$ cat config.mk
export PLATFORM = ihp-sg13g2
export DESIGN_NAME = smc_mem_resp_lite
export DESIGN_NICKNAME = d
export VERILOG_FILES = /design/src/rtl/smc_mem_resp_lite.sv
export SDC_FILE = /design/constraint.sdc
export NUM_CORES = 1
export LEC_CHECK = 0
export BUFFER_PORTS_ARGS = -buffer_cell sg13g2_buf_4
export CAP_MARGIN = 20
export CORE_MARGIN = 20
export CORE_UTILIZATION = 32
export DETAILED_ROUTE_END_ITERATION = 7
export GPL_TIMING_DRIVEN = 0
export HOLD_SLACK_MARGIN = 0.03
export PLACE_DENSITY = 0.61
export SETUP_SLACK_MARGIN = 0.15
export SLEW_MARGIN = 20
export SYNTH_ARGS = -nofsm -noshare
export SYNTH_HDL_FRONTEND = slang
export SYNTH_SLANG_ARGS = --single-unit
$ cat constraint.sdc
create_clock -name sys_clk -period 1.55 [get_ports sys_clk]
set_input_delay 0 -clock sys_clk [delete_from_list [all_inputs] [get_ports sys_clk]]
set_output_delay 0 -clock sys_clk [all_outputs]
set_load 0.01 [all_outputs]
$ cat src/rtl/smc_mem_resp_lite.sv
`default_nettype none
// +--------------------------------------------------------------------------+
// | Module      : smc_mem_resp_lite                                          |
// | Description : Memory-side responder for a static-memory-controller bus.  |
// |               Samples active-low CS/OE/WE strobes on sys_clk, services   |
// |               reads after RD_LAT cycles and commits writes once WE has   |
// |               been held low for at least WR_MIN cycles. Protocol          |
// |               violations raise a single-cycle timing_err pulse.          |
// | Config      : define SMC_RESP_ERRCNT_EN to build the saturating 8-bit    |
// |               timing-error counter on err_count; otherwise err_count is  |
// |               tied to zero.                                              |
// | Ports       : sys_clk, n_sys_reset (async, active low)                   |
// |               smc_n_cs/smc_n_oe/smc_n_we, smc_addr, smc_data  (inputs)   |
// |               mem_data, mem_data_oe          read data and drive enable  |
// |               rd_done, wr_done, timing_err   registered 1-cycle pulses   |
// |               resp_state                     registered FSM state        |
// |               err_count                      timing-error count          |
// | Revision    : 1.0 - initial release                                      |
// +--------------------------------------------------------------------------+
module smc_mem_resp_lite #(
    parameter int ADDR_W = 4,
    parameter int DATA_W = 32,
    parameter int RD_LAT = 2,
    parameter int WR_MIN = 1
) (
    input  logic              sys_clk,
    input  logic              n_sys_reset,
    input  logic              smc_n_cs,
    input  logic              smc_n_oe,
    input  logic              smc_n_we,
    input  logic [ADDR_W-1:0] smc_addr,
    input  logic [DATA_W-1:0] smc_data,
    output logic [DATA_W-1:0] mem_data,
    output logic              mem_data_oe,
    output logic              rd_done,
    output logic              wr_done,
    output logic              timing_err,
    output logic [2:0]        resp_state,
    output logic [7:0]        err_count
);

    localparam logic [2:0] c_IDLE      = 3'd0;
    localparam logic [2:0] c_SELECT    = 3'd1;
    localparam logic [2:0] c_RD_WAIT   = 3'd2;
    localparam logic [2:0] c_RD_DRIVE  = 3'd3;
    localparam logic [2:0] c_WR_ACTIVE = 3'd4;

    localparam int         c_DEPTH     = 2 ** ADDR_W;
    // Counters are loaded with latency-1 because the loading edge itself
    // counts as the first cycle of the wait.
    localparam logic [3:0] c_RD_LOAD   = 4'(RD_LAT - 1);
    localparam logic [3:0] c_WR_LOAD   = 4'(WR_MIN - 1);

    logic [2:0]        r_state;
    logic [2:0]        w_state_nxt;
    logic [3:0]        r_cnt;
    logic [ADDR_W-1:0] r_addr_q;
    logic [DATA_W-1:0] r_wdata;
    logic [DATA_W-1:0] r_mem_data;
    logic              r_rd_done;
    logic              r_wr_done;
    logic              r_timing_err;
    logic [DATA_W-1:0] r_mem [c_DEPTH];

    logic              w_rd_break;
    logic              w_wr_end;
    logic              w_addr_chg;
    logic [2:0]        w_ret;
    logic              w_terr;
    logic              w_rd_done;
    logic              w_wr_commit;
    logic              w_ld_rd;
    logic              w_ld_wr;
    logic              w_rd_fire;
    logic              w_cnt_dec;
    logic              w_wcap;

    assign w_rd_break = smc_n_oe | smc_n_cs;
    assign w_wr_end   = smc_n_we | smc_n_cs;
    assign w_addr_chg = (smc_addr != r_addr_q);
    // Ending an access returns to SELECT while the chip is still selected.
    assign w_ret      = smc_n_cs ? c_IDLE : c_SELECT;

    // ------------------------------------------------------------------
    // State register
    // ------------------------------------------------------------------
    always_ff @(posedge sys_clk or negedge n_sys_reset) begin
        if (!n_sys_reset) begin
            r_state <= c_IDLE;
        end else begin
            r_state <= w_state_nxt;
        end
    end

    // ------------------------------------------------------------------
    // Next-state logic
    // ------------------------------------------------------------------
    always_comb begin
        w_state_nxt = r_state;
        case (r_state)
            c_IDLE: begin
                if (!smc_n_cs) w_state_nxt = c_SELECT;
            end
            c_SELECT: begin
                if (smc_n_cs)                     w_state_nxt = c_IDLE;
                else if (!smc_n_oe && !smc_n_we)  w_state_nxt = c_SELECT;
                else if (!smc_n_oe)               w_state_nxt = c_RD_WAIT;
                else if (!smc_n_we)               w_state_nxt = c_WR_ACTIVE;
                else                              w_state_nxt = c_SELECT;
            end
            c_RD_WAIT: begin
                if (w_rd_break)       w_state_nxt = w_ret;
                else if (r_cnt == 0)  w_state_nxt = c_RD_DRIVE;
            end
            c_RD_DRIVE: begin
                if (w_rd_break)       w_state_nxt = w_ret;
                else if (w_addr_chg)  w_state_nxt = c_RD_WAIT;
            end
            c_WR_ACTIVE: begin
                if (w_wr_end)         w_state_nxt = w_ret;
            end
            default: w_state_nxt = c_IDLE;
        endcase
    end

    // ------------------------------------------------------------------
    // Output / datapath control decode
    // ------------------------------------------------------------------
    always_comb begin
        w_terr      = 1'b0;
        w_rd_done   = 1'b0;
        w_wr_commit = 1'b0;
        w_ld_rd     = 1'b0;
        w_ld_wr     = 1'b0;
        w_rd_fire   = 1'b0;
        w_cnt_dec   = 1'b0;
        w_wcap      = 1'b0;
        case (r_state)
            c_SELECT: begin
                if (!smc_n_cs) begin
                    if (!smc_n_oe && !smc_n_we) begin
                        w_terr = 1'b1;
                    end else if (!smc_n_oe) begin
                        w_ld_rd = 1'b1;
                    end else if (!smc_n_we) begin
                        w_ld_wr = 1'b1;
                        w_wcap  = 1'b1;
                    end
                end
            end
            c_RD_WAIT: begin
                // Strobe release takes priority over the final wait cycle so
                // data is never driven to a controller that has gone away.
                if (w_rd_break)       w_terr    = 1'b1;
                else if (r_cnt == 0)  w_rd_fire = 1'b1;
                else                  w_cnt_dec = 1'b1;
            end
            c_RD_DRIVE: begin
                if (w_rd_break)       w_rd_done = 1'b1;
                else if (w_addr_chg)  w_ld_rd   = 1'b1;
            end
            c_WR_ACTIVE: begin
                if (!smc_n_oe) w_terr = 1'b1;
                if (w_wr_end) begin
                    if (r_cnt == 0) w_wr_commit = 1'b1;
                    else            w_terr      = 1'b1;
                end else begin
                    w_wcap = 1'b1;
                    if (r_cnt != 0) w_cnt_dec = 1'b1;
                end
            end
            default: ;
        endcase
    end

    // ------------------------------------------------------------------
    // Datapath and pulse registers
    // ------------------------------------------------------------------
    always_ff @(posedge sys_clk or negedge n_sys_reset) begin
        if (!n_sys_reset) begin
            r_cnt        <= 4'd0;
            r_addr_q     <= '0;
            r_wdata      <= '0;
            r_mem_data   <= '0;
            r_rd_done    <= 1'b0;
            r_wr_done    <= 1'b0;
            r_timing_err <= 1'b0;
        end else begin
            r_rd_done    <= w_rd_done;
            r_wr_done    <= w_wr_commit;
            r_timing_err <= w_terr;

            if (w_ld_rd || w_ld_wr) r_addr_q <= smc_addr;

            if (w_ld_rd)        r_cnt <= c_RD_LOAD;
            else if (w_ld_wr)   r_cnt <= c_WR_LOAD;
            else if (w_cnt_dec) r_cnt <= r_cnt - 4'd1;

            if (w_wcap)    r_wdata    <= smc_data;
            if (w_rd_fire) r_mem_data <= r_mem[r_addr_q];
        end
    end

    // Storage array deliberately has no reset; contents survive n_sys_reset.
    // A write can only be committed from WR_ACTIVE, so a reset mid-write
    // (which forces IDLE) discards it.
    always_ff @(posedge sys_clk) begin
        if (w_wr_commit) r_mem[r_addr_q] <= r_wdata;
    end

`ifdef SMC_RESP_ERRCNT_EN
    logic [7:0] r_err_count;

    always_ff @(posedge sys_clk or negedge n_sys_reset) begin
        if (!n_sys_reset) begin
            r_err_count <= 8'd0;
        end else if (w_terr && (r_err_count != 8'hFF)) begin
            r_err_count <= r_err_count + 8'd1;
        end
    end

    assign err_count = r_err_count;
`else
    assign err_count = 8'd0;
`endif

    assign mem_data    = r_mem_data;
    assign mem_data_oe = (r_state == c_RD_DRIVE);
    assign rd_done     = r_rd_done;
    assign wr_done     = r_wr_done;
    assign timing_err  = r_timing_err;
    assign resp_state  = r_state;

endmodule
`default_nettype wire

Word level (Yosys, flattened, before mapping) --
Memories as Yosys holds them, arrays and structs flattened. A register that Yosys moved wholly into a read port is not among the register bits. Index checks and enable logic that the tools add are counted.
Operators by class: add/subtract/negate cells 1, equal/unequal tests 9, mux-type cells 47, bitwise gates (word level) 2, reductions and logical operators 10
Operators by type and width (count):
- two-way mux 3 bit | 10
- two-way mux 1 bit | 29
- case mux 3 bit (5 select lines) | 1
- two-way mux 4 bit | 3
- == test 3 x 2 -> 1 bit (second input constant) | 2
- case mux 1 bit (2 select lines) | 3
- logical NOT 4 bit | 1
- inequality test 2 bit (second input constant) | 2
- inequality test 4 bit | 1
- AND reduction 4 bit | 1
- nonzero test 4 bit | 1
- subtractor 4 x 1 -> 4 bit (second input constant) | 1
- == test 3 x 1 -> 1 bit (second input constant) | 1
- == test 3 bit (second input constant) | 1
- logical NOT 1 bit | 3
- logical NOT 3 bit | 1
- inequality test 3 x 1 -> 1 bit (second input constant) | 1
- inequality test 3 bit (second input constant) | 1
- case mux 1 bit (3 select lines) | 1
- nonzero test 3 bit | 1
- OR 1 bit | 2
- logical AND 1 bit | 1
- logical OR 1 bit | 1
Storage, ports and cells: bits in registers 46, memory bits (writable) 512, bits of input ports 41, memories 1
Memories:
- r_mem | depth 16, bits a word 32, rd ports 1, clocked after Yosys merged registers in 1, wr ports 1, line 63 | logic [DATA_W-1:0] r_mem [c_DEPTH];

Longest topological paths before layout --
Gate-level depths: netlist of run 1.
depth in word-level cells 7, mapped depth 9

Least setup slack after synthesis of run 1 --
No wires, ideal clock.
path kind register to register, from register r_cnt[2], to memory r_mem[15][10], setup time 0.122 ns, data arrival time 1.320 ns, slack 0.107 ns, stages on the path, launching flop included 10, path buffers 4, clock period less this slack 1.443 ns, path through dfrbpq_1 buf_8 or4_1 or4_1 buf_4 nor3_2 and3_1 buf_8 buf_16 mux2_1
On the way: longest elaborated chain between the ends 6
RTL lines:
- from (decl) | line 56 | logic [3:0] r_cnt;
- from (signal assigned) | line 195 | if (w_ld_rd) r_cnt <= c_RD_LOAD;
- from (signal assigned) | line 196 | else if (w_ld_wr) r_cnt <= c_WR_LOAD;
- from (signal assigned) | line 197 | else if (w_cnt_dec) r_cnt <= r_cnt - 4'd1;
- logical NOT 4 bit | line 165 | if (r_cnt == 0) w_wr_commit = 1'b1;
- two-way mux 1 bit | line 165
- two-way mux 1 bit | line 164 | if (w_wr_end) begin
- two-way mux 1 bit | line 138 | case (r_state)
- two-way mux 1 bit | line 208 | if (w_wr_commit) r_mem[r_addr_q] <= r_wdata;
- two-way mux 1 bit (not written as such) | line 208
- to (decl) | line 63
No other way between the ends.

Final worst setup path of run 1 --
from register r_cnt[2], to memory r_mem[14][22]
Same word-level chain as after synthesis.

==> metrics.yaml, run 1 <==
yosys:
  synth_area_leaders: "dfrbpq_1, mux2_1, mux4_1"
  synth_common_cells: "dfrbpq_1, mux2_1, mux4_1, buf_1, a21oi_1"
  yosys.area.top_type: "dfrbpq_1"
  synth-seq-cells: 590
  ys_seq_area_share_pct: 58.38
  yosys_warnings: 1
  synth.top_cell.area_share_pct: 58.38
  synthDistinctLibCells: 32
  yosysMostFrequentCell: "dfrbpq_1"
  synth_area_per_cell_um2: 28.10
  synth_area_um2: 49510
  synthCells: 1762
  synth_flop_cell: "dfrbpq_1"
setup_path:
  crit_path_frequent_cell: "buf_8"
  endpoint_kind: "flop"
  required_ns: 1.76
  slowest_delay_ns: 0.21
  reg2reg_from: "r_cnt[2]"
  worst-r2r-setup-slack_ns: -0.15
  start_kind: "flop"
  critical_path_class: "reg -> reg"
  crit_family: "buffers and inverters"
  path_depth: 12
  worstPathArrival_ns: 1.91
  worst-path-buf-inv: 7
  crit_slowest_cell: "or4_1"
  crit_chain: "buf_8 -> or4_1 -> or4_1 -> buf_8 -> nor3_2 -> buf_2 -> nand2_2 -> buf_8 -> buf_8 -> buf_16 -> buf_16 -> mux2_1"
  cp_max_fo: 8
  r2r_end: "r_mem[14][22]"
  r2r_cells: 12
detailed_routing:
  first_pass_iters: 5
  drcViolationCount: 0
  viasPerCell: 6.120
  routed_wl_um: 121500
  num_vias: 16868
  drtIter0Drc: 880
  ant_nets: 0
  wl_per_cell_um: 44.08
floorplanning:
  die_w_um: 433.3
  ios: 88
  fp.coreArea_um2: 153100
  start_util_pct: 32.35
  dieArea_um2: 187800
  dieHeight_um: 433.3
  tap_cells: 0
  rows: 103
global_route:
  track_usage_pct: 8.142
  antenna_found_initial: 1
  grt_pass1_vias: 17810
  grt_max_degree: 17
  grt_pass1_wl_um: 166200
  grt_overflow: 0
place:
  gp_congestion: 0.4652
  dp_slack_ns: -1.791
  portBuffers: 76
  dp_hpwl_um: 90330
  dpl_cell_area_um2: 55450
worst_hold_path:
  holdCritStartpoint: "smc_data[17]"
  min_delay_worst_endpoint: "r_wdata[17]"
  hold_class: "in -> reg"
  hold_depth: 3
sta:
  fmax_ghz: 0.5892
  finClkSkew_ns: 0.01280
  worst_slew_pin_slew_ns: 0.3890
  period_minus_slack_ns: 1.697
  grt_setup_unrepaired: "true"
  drv_fanout: 1
  setup_tns_ns: -24.13
  worst_slack_ns: -0.1471
  hold_violations: 0
  finalCritPeriodShare_pct: 109.5
  max-slew-margin-rel_pct: 84.48
  slew_viol_final: 0
  finalSetupViolations: 409
clock_network:
  clk_pin_slew_ns: 0.02
  clock-sinks: 590
  h-tree-depth: 4
  cts-root-buf: "buf_16"
  cts_buffers: 91
  clock_path_buffers: 3
  cts_tree: "done"
  insertion_delay_ns: 0.34
final_layout:
  nets: 2792
  diodes: 0
  syn_to_final_growth_pct: 36.10
  stdcell_area_um2: 67380
  drive_above_1_share_pct: 19.09
  final_core_util_pct: 44.02
flow_run:
  maxCapViolCount: 0
status:
  violations: "max-fanout violations, negative setup slack"
  status: "finished, violations left"
power:
  ir_drop_mv: 12.93
  p_leak_nw: 6010
  powerDensity_nw_per_um2: 723.9
  power_w: 0.04878
==> power breakdown <==
group / switching (W) / internal (W)
Combinational: 0.00557 / 0.00665
Sequential: 0.000364 / 0.0224
Clock: 0.00469 / 0.00909
Total: 0.0106 / 0.0381
==> state kept, by name, summed over array words and instances, names as in the netlist <==
name        cells
rd_done         1
resp_state      3
wr_done         1
mem_data       32
r_mem         512
timing_err      1
r_addr_q        4
r_cnt           4
r_wdata        32
==> worst max-delay path by stage <==
stage | slack [ns] | start | end
after global routing | -0.24 | r_cnt[2] | r_mem[14][8]
after detailed placement | -1.79 | r_addr_q[1] | mem_data[22]
after global placement | -0.66 | r_addr_q[1] | mem_data[22]
after CTS | -0.11 | r_cnt[2] | r_mem[9][10]
after floorplan | 0.12 | r_cnt[2] | r_mem[15][10]
final | -0.15 | r_cnt[2] | r_mem[14][22]
==> per-stage QoR <==
step | hold slack (ns) | instances
after floorplan | 0.09701 | 2280
after global placement | 0.1950 | 2356
after detailed placement | 0.1950 | 2503
after CTS | 0.1651 | 2688
after global routing | 0.1512 | 2756
final | 0.2286 | 2756
==> per-layer routing <==
metal	wire length (µm)	part of all wire (%)	vias up	GRT usage [%]
Metal1	-	-	8494	-
Metal2	64810	53	8098	19.61
Metal3	53580	44	267	13.22
Metal4	2840	2.3	9	0.3119
Metal5	277	0.23	-	0.05017
==> placed cells by master (no fill, tap or decap), types with 3 or more instances in the layout <==
master	instances
nor3_2	4
nor3_1	3
buf_1	167
a21oi_1	28
nand2_2	10
tielo	8
buf_16	231
o21ai_1	42
buf_2	29
tiehi	512
nor2_1	10
or2_1	27
nand3_1	14
xnor2_1	4
inv_1	6
buf_8	111
nand2_1	18
mux2_1	583
buf_4	106
dfrbpq_2	3
mux4_1	128
nand2b_1	9
dlygate4sd3_1	39
dfrbpq_1	587
nor2b_1	31
a21oi_2	27
nor4_1	3
==> layout make-up <==
class | instances | area (µm²)
Fill cell | 8290 | 85680
Inverter | 6 | 32.66
Multi-Input combinational cell | 956 | 17910
Clock buffer | 97 | 4400
Buffer | 208 | 4384
Clock inverter | 1 | 7.258
Tie cell | 520 | 3774
Sequential cell | 590 | 28910
Timing Repair Buffer | 378 | 7963
==> cells by family (layout without fill, tap and decap cells) <==
family / after synthesis / count (layout) / share of synthesized area (%)
other: 2 / 520 / 0.02932
xor gates and xnor gates: 6 / 6 / 0.1759
DFF: 590 / 590 / 58.38
muxes: 711 / 711 / 31.22
buffers and inverters: 214 / 690 / 5.824
AOI/OAI and AO/OA: 99 / 99 / 1.825
and+or+nand+nor: 140 / 140 / 2.547
==> worst reg2reg max path, stage by stage (launching register included) <==
cell and delay, ns:
dfrbpq_1 0.18, buf_8 0.07, or4_1 0.21, or4_1 0.19, buf_8 0.10, nor3_2 0.13
buf_2 0.14, nand2_2 0.06, buf_8 0.11, buf_8 0.08, buf_16 0.07, buf_16 0.09
mux2_1 0.15
==> repair_timing <==
action | 4_1_cts | 5_1_grt
hold endpoints to repair | 43 | 0
endpoints found under the setup margin | 580 | 574
resized for setup | 460 | 194
setup buffers | 47 | 69
pin swaps | 24 | 14
hold buffers | 40 | 0
Power figures use the tool's default switching activity.
==> inputs of run 2 (changes only) <==
--- a/config.mk
+++ b/config.mk
@@ -5,6 +5,7 @@
 export SDC_FILE = /design/constraint.sdc
 export NUM_CORES = 1
 export LEC_CHECK = 0
+export ABC_AREA = 1
 export BUFFER_PORTS_ARGS = -buffer_cell sg13g2_buf_4
 export CAP_MARGIN = 20
 export CORE_MARGIN = 20
@@ -12,7 +13,7 @@
 export DETAILED_ROUTE_END_ITERATION = 7
 export GPL_TIMING_DRIVEN = 0
 export HOLD_SLACK_MARGIN = 0.03
-export PLACE_DENSITY = 0.61
+export PLACE_DENSITY = 0.6
 export SETUP_SLACK_MARGIN = 0.15
 export SLEW_MARGIN = 20
 export SYNTH_ARGS = -nofsm -noshare
==> metrics.yaml, run 2 <==
sta:
  whs_ns: 0.1290  # -0.09962 ns
  finalCritPeriodShare_pct: 103.8  # -5.7 points
  fmax_ghz: 0.6218  # +5.5%
  slew_viol_final: 0  # unchanged
  setup_tns_ns: -0.9442  # +23.18 ns
  finClkSkew_ns: 0.02669  # +0.01388 ns
  worst_slew_pin_slew_ns: 0.3866  # -0.002480 ns
  drv_fanout: 1  # unchanged
  hold_violations: 0  # unchanged
  period_minus_slack_ns: 1.608  # -0.08896 ns
  worst_slack_ns: -0.05818  # +0.08896 ns
  finalSetupViolations: 66  # -84%
  max-slew-margin-rel_pct: 84.58  # +0.099 points
  grt_setup_unrepaired: "true"
clock_network:
  cts-root-buf: "buf_16"
  clock-sinks: 590  # unchanged
  cts_buffers: 91  # unchanged
  clock_path_buffers: 3  # unchanged
  clk_pin_slew_ns: 0.02  # about the same
  h-tree-depth: 4  # unchanged
  cts_tree: "done"
  insertion_delay_ns: 0.35  # about the same
setup_path:
  worstPathArrival_ns: 1.82  # -0.09 ns
  r2r_cells: 18  # +6
  cp_max_fo: 3  # -5
  cp-endpoint: "resp_state[0]"
  worst-r2r-setup-slack_ns: -0.06  # +0.09 ns
  r2r_end: "resp_state[0]"
  reg2reg_from: "r_cnt[0]"
  start_kind: "flop"
  endpoint_kind: "flop"
  critical_path_class: "reg -> reg"
  crit_path_start: "r_cnt[0]"
  required_ns: 1.76  # about the same
detailed_routing:
  wl_per_cell_um: 35.99  # -18%
  num_vias: 24224  # +44%
  viasPerCell: 5.857  # -4.3%
  first_pass_iters: 5  # unchanged
  routed_wl_um: 148900  # +23%
  drtIter0Drc: 1508  # +71%
  ant_nets: 0  # unchanged
  topRoutingLayerUsed: "Metal5"
  route.metal3.wl_um: 70480  # +32%
  drcViolationCount: 0  # unchanged
  metal2Wirelength_um: 72770  # +12%
  metal4_length_um: 5499  # +94%
power:
  powerDensity_nw_per_um2: 678.5  # -6.3%
  power_w: 0.05229  # +7.2%
  p_leak_nw: 6307  # +4.9%
  ir_drop_mv: 18.27  # +41%
place:
  gp_congestion: 0.4888  # +5.1%
  portBuffers: 77  # +1.3%
  dp_hpwl_um: 111700  # +24%
  dp_slack_ns: -1.231  # +0.5598 ns
final_layout:
  nets: 4172  # +49%
  final_cell_mix: "o21ai_1, dfrbpq_1, tiehi, nand2_2, buf_16"
  drive_above_1_share_pct: 31.02  # +12 points
  syn_to_final_growth_pct: 42.85
  final_common_cell: "o21ai_1"
  top_register: "r_mem"
  diodes: 0  # unchanged
  largest_reg_flops: 512  # unchanged
global_route:
  grt_pass1_wl_um: 203500  # +22%
  grt_pass1_vias: 23842  # +34%
  grt_max_degree: 17  # unchanged
  track_usage_pct: 9.104  # +0.96 points
  grt_overflow: 0  # unchanged
  antenna_found_initial: 0  # -1
floorplanning:
  fp.coreArea_um2: 166000  # +8.4%
  ios: 88  # unchanged
  tap_cells: 0  # unchanged
  dieHeight_um: 450.6  # +4.0%
  die_w_um: 450.6  # +4.0%
  dieArea_um2: 203000  # +8.1%
  start_util_pct: 32.50  # +0.15 points
  rows: 107  # +3.9%
yosys:
  synth_common_cells: "o21ai_1, dfrbpq_1, nand2_2, nand2_1, nor2_1"
  synthDistinctLibCells: 31  # -3.1%
  yosys.area.top_type: "dfrbpq_1"
  synthCells: 2918  # +66%
  synth_area_per_cell_um2: 18.49  # -34%
  synth_area_um2: 53940  # +9.0%
  ys_seq_area_share_pct: 53.59  # -4.8 points
  yosys_warnings: 1  # unchanged
  synth.top_cell.area_share_pct: 53.59  # -4.8 points
  synth-seq-cells: 590  # unchanged
  yosysMostFrequentCell: "o21ai_1"
  synth_area_leaders: "dfrbpq_1, o21ai_1, buf_16"
  synth_flop_cell: "dfrbpq_1"
status:
  violations: "max-fanout violations, negative setup slack"
  status: "finished, violations left"
worst_hold_path:
  hold_class: "in -> reg"
  holdCritStartpoint: "smc_n_cs"
flow_run:
  maxCapViolCount: 0  # unchanged
run 2: cell count changes in the layout (fill, tap and decap cells not counted), moves of 51 or more:
cell / before / now
nand2_1: 18 / 239
a22oi_1: 1 / 129
buf_16: 231 / 394
nand2_2: 10 / 473
nor2_1: 10 / 162
nor2_2: 1 / 52
mux4_1: 128 / 0
o21ai_1: 42 / 681
inv_1: 6 / 171
mux2_1: 583 / 0
run 2: cell type report:
type / instances / area [µm²]
clock buffer: 97 / 4400
sequential: 590 / 28910
timing repair buffer: 602 / 13720
tie: 520 / 3774
inverter: 184 / 1078
clock inverter: 1 / 7.258
buffer: 246 / 7134
fill: 9283 / 88930
multi-input combinational: 1896 / 18030
run 2: repair_timing:
| action | CTS | global route |
|---|---|---|
| endpoints found under the setup margin | 574 | 581 |
| resized for setup | 706 | 314 |
| pin swaps | 24 | 61 |
| endpoints found under the hold margin | 40 | 0 |
| setup buffers | 100 | 142 |
| hold buffers | 45 | 0 |
run 2: critical path: stages (launching register included):
cell and delay [ns]:
dfrbpq_2 0.20, inv_4 0.03, nand3_1 0.11, nor2_2 0.11, buf_1 0.09, buf_1 0.07
buf_1 0.07, buf_1 0.06, buf_1 0.06, buf_1 0.06, buf_1 0.06, buf_1 0.07
buf_1 0.06, buf_1 0.06, buf_1 0.06, buf_1 0.06, buf_2 0.07, o21ai_1 0.07
o21ai_1 0.10
run 2: through the flow:
step | instances | instance area (µm²) | util (%)
final | 4136 | 77060 | 46.42
after global routing | 4136 | 77060 | 46.42
after CTS | 3994 | 72080 | 43.42
after detailed placement | 3751 | 60550 | 36.48
after global placement | 3513 | 58820 | 35.44
after floorplan | 3436 | 57700 | -
run 2: how the worst min path moves through the flow:
stage | endpoint | cells after the start
after floorplan | mem_data[0] | 0
after global placement | r_wdata[11] | 3
after detailed placement | r_wdata[15] | 3
after CTS | wr_done | 6
after global routing | resp_state[0] | 5
final | r_wdata[1] | 7
run 2: cells by family (layout without fill, tap and decap cells):
logic type / count (synthesis) / count (layout) / synth area share [%]
AO/OA/AOI/OAI: 911 / 911 / 15.75
XOR/XNOR: 9 / 9 / 0.2422
buffers and inverters: 430 / 1130 / 13.83
flip-flops: 590 / 590 / 53.59
other: 2 / 520 / 0.02691
AND/OR/NAND/NOR: 976 / 976 / 16.56
run 2: metal layers:
metal   up-vias  track usage, %
Metal3      629           16.20
Metal5        -               0
Metal2    11522           20.37
Metal1    12061               -
Metal4       12          0.1988
run 2: power breakdown:
| group | total, W | switching, W | internal, W |
|---|---|---|---|
| Sequential | 0.0254 | 0.00108 | 0.0243 |
| Combinational | 0.0130 | 0.00797 | 0.00503 |
| Clock | 0.0139 | 0.00483 | 0.00909 |
==> inputs of run 3 (changes only) <==
--- a/config.mk
+++ b/config.mk
@@ -7,13 +7,13 @@
 export LEC_CHECK = 0
 export ABC_AREA = 1
 export BUFFER_PORTS_ARGS = -buffer_cell sg13g2_buf_4
-export CAP_MARGIN = 20
 export CORE_MARGIN = 20
 export CORE_UTILIZATION = 32
 export DETAILED_ROUTE_END_ITERATION = 7
 export GPL_TIMING_DRIVEN = 0
 export HOLD_SLACK_MARGIN = 0.03
 export PLACE_DENSITY = 0.6
+export RECOVER_POWER = 25
 export SETUP_SLACK_MARGIN = 0.15
 export SLEW_MARGIN = 20
 export SYNTH_ARGS = -nofsm -noshare
==> constraint.sdc (replaced) <==
create_clock -name sys_clk -period 1.55 [get_ports sys_clk]
set_input_delay 0.31 -clock sys_clk [delete_from_list [all_inputs] [get_ports sys_clk]]
set_output_delay 0.31 -clock sys_clk [all_outputs]
set_load 0.01 [all_outputs]
==> metrics.yaml, run 3 (same netlist as run 2, synthesis figures left out) <==
status:
  status: "finished, violations left"
  violations: "max-fanout violations, negative setup slack"
clock_network:
  clk_pin_slew_ns: 0.03  # about the same
  insertion_delay_ns: 0.35  # about the same
  cts_tree: "done"
  cts_buffers: 91  # unchanged
  h-tree-depth: 4  # unchanged
  cts-root-buf: "buf_16"
  clock_path_buffers: 3  # unchanged
  clock-sinks: 590  # unchanged
place:
  dp_hpwl_um: 111700  # unchanged
  dpl_cell_area_um2: 60550  # unchanged
  gp_congestion: 0.4888  # unchanged
  dp_cells: 3751  # unchanged
  portBuffers: 77  # unchanged
detailed_routing:
  route.metal3.wl_um: 70650  # +0.24%
  metal4_length_um: 6850  # +25%
  num_vias: 24245  # +0.087%
  drtIter0Drc: 1487  # -1.4%
  drcViolationCount: 0  # unchanged
  viasPerCell: 5.880  # +0.40%
  metal2Wirelength_um: 73160  # +0.54%
  routed_wl_um: 150800  # +1.3%
  ant_nets: 0  # unchanged
  first_pass_iters: 5  # unchanged
  wl_per_cell_um: 36.58  # +1.6%
sta:
  grt_setup_unrepaired: "true"
  hold_violations: 0  # unchanged
  fmax_ghz: 0.6074  # -2.3%
  setup_tns_ns: -4.596  # -3.652 ns
  worst_slack_ns: -0.09649  # -0.03831 ns
  worst_slew_pin_slew_ns: 0.3594  # -0.02720 ns
  max-slew-margin-rel_pct: 85.67  # +1.1 points
  finClkSkew_ns: 0.02128  # -0.005407 ns
  whs_ns: 0.1243  # -0.004643 ns
  drv_fanout: 1  # unchanged
  slew_viol_final: 0  # unchanged
  finalCritPeriodShare_pct: 106.2  # +2.5 points
  period_minus_slack_ns: 1.646  # +0.03831 ns
  finalSetupViolations: 148  # +120%
final_layout:
  stdcell_area_um2: 77960  # +1.2%
  final_common_cell: "o21ai_1"
  nets: 4159  # -0.31%
  largest_reg_flops: 512  # unchanged
  final_cell_mix: "o21ai_1, dfrbpq_1, tiehi, nand2_2, buf_16"
  syn_to_final_growth_pct: 44.53
  diodes: 0  # unchanged
  top_register: "r_mem"
  final_core_util_pct: 46.97  # +0.55 points
  drive_above_1_share_pct: 33.11  # +2.1 points
  n_fill_cell: 9189  # -1.0%
  layoutNonFillerInstCount: 4123  # -0.31%
setup_path:
  slowest_delay_ns: 0.20  # about the same
  worst-r2r-setup-slack_ns: -0.1  # -0.04 ns
  r2r_end: "timing_err"
  endpoint_kind: "flop"
  required_ns: 1.78  # +0.02 ns
  crit_path_frequent_cell: "buf_1"
  crit_slowest_cell: "dfrbpq_2"
  cp_max_fo: 3  # unchanged
  critical_path_class: "reg -> reg"
  r2r_cells: 19  # +1
  crit_chain: "inv_4 -> nand3_1 -> nor2_2 -> buf_1 -> buf_1 -> buf_1 -> buf_1 -> buf_1 -> buf_1 -> buf_1 -> buf_1 -> buf_1 -> buf_1 -> buf_1 -> buf_1 -> buf_2 -> o21ai_1 -> o21ai_1 -> o21ai_1"
  path_depth: 19  # +1
  worst-path-buf-inv: 14  # unchanged
  crit_family: "buffers and inverters"
  worstPathArrival_ns: 1.87  # +0.05 ns
  start_kind: "flop"
  reg2reg_from: "r_cnt[0]"
global_route:
  grt_util_metal3_pct: 16.19  # about the same
  track_usage_pct: 9.079  # -0.025 points
  grtUsagemetal4_pct: 0.1988  # unchanged
  antenna_found_initial: 0  # unchanged
  grt-busiest-layer: "Metal2"
  grt_pass1_wl_um: 202700  # -0.40%
  grt_pass1_vias: 23673  # -0.71%
  grt_overflow: 0  # unchanged
  grt_max_degree: 17  # unchanged
  metal2_usage_pct: 20.27  # -0.096 points
floorplanning:
  tap_cells: 0  # unchanged
  ios: 88  # unchanged
  rows: 107  # unchanged
  start_util_pct: 32.50  # unchanged
  dieArea_um2: 203000  # unchanged
  dieHeight_um: 450.6  # unchanged
  die_w_um: 450.6  # unchanged
  fp.coreArea_um2: 166000  # unchanged
worst_hold_path:
  hold_class: "in -> reg"
  hold_depth: 3  # -4
  holdCritStartpoint: "smc_data[8]"
  min_delay_worst_endpoint: "r_wdata[8]"
power:
  powerDensity_nw_per_um2: 682.1  # +0.52%
  ir_drop_mv: 12.89  # -29%
  p_leak_nw: 6285  # -0.35%
flow_run:
  maxCapViolCount: 0  # unchanged
==> run 3: changes by cell type in the layout (fill, tap and decap cells not counted), sizes merged <==
cell	previous run	this run
dlygate4sd3	44	5
buf	898	925
dlygate4sd2	3	2
==> run 3: stage by stage <==
| step | power (W) | setup WS, ns |
|---|---|---|
| 2_1_floorplan | 0.03008 | 0.2871 |
| 3_3_place_gp | 0.03436 | -0.3201 |
| 3_5_place_dp | 0.03551 | -1.231 |
| 4_1_cts | 0.05108 | -0.0006138 |
| 5_1_grt | 0.05486 | -0.2007 |
| 6_report | 0.05318 | -0.09649 |
==> run 3: where the power goes <==
| part | switching, W | internal [W] | total [W] |
|---|---|---|---|
| Sequential | 0.00110 | 0.0243 | 0.0254 |
| Clock | 0.00485 | 0.00909 | 0.0139 |
| Combinational | 0.00817 | 0.00569 | 0.0139 |
==> run 3: tightest hold or removal path, stage by stage <==
cell	delay, ns
buf_4	0.06
nand2_1	0.04
o21ai_1	0.04
==> run 3: layout make-up <==
cell class / instances / area, µm² / share of cell area [%]
tie cells: 520 / 3774 / 4.841
repair buffers: 589 / 14150 / 18.15
clock inverters: 1 / 7.258 / 0.009309
plain buffers: 246 / 7319 / 9.388
clock buffers: 97 / 4400 / 5.644
inverters: 184 / 1085 / 1.392
multi-input cells: 1896 / 18320 / 23.49
flip-flops and latches: 590 / 28910 / 37.08
==> run 3: how the worst max path moves through the flow <==
stage                        from           end  slack (ns)
floorplan           resp_state[0]  r_mem[10][0]        0.29
global placement      r_addr_q[1]  mem_data[29]       -0.32
global route          r_addr_q[0]  r_mem[0][24]       -0.20
detailed placement    r_addr_q[0]   mem_data[6]       -1.23
finish                   r_cnt[0]    timing_err        -0.1
CTS                 resp_state[2]  r_mem[5][22]     -0.0006
==> run 3: what timing repair did <==
action	in CTS	in global routing
gates resized for setup	706	461
hold buffers	0	5
endpoints found under the setup margin	582	590
pin swaps	24	105
cloned	0	0
setup buffers	100	169
endpoints found under the hold margin	0	5
==> run 3: per-layer routing <==
metal	up-vias	part of all wire, %
Metal3	786	47
Metal1	12044	-
Metal4	17	4.5
Metal5	-	0.099
Metal2	11398	49
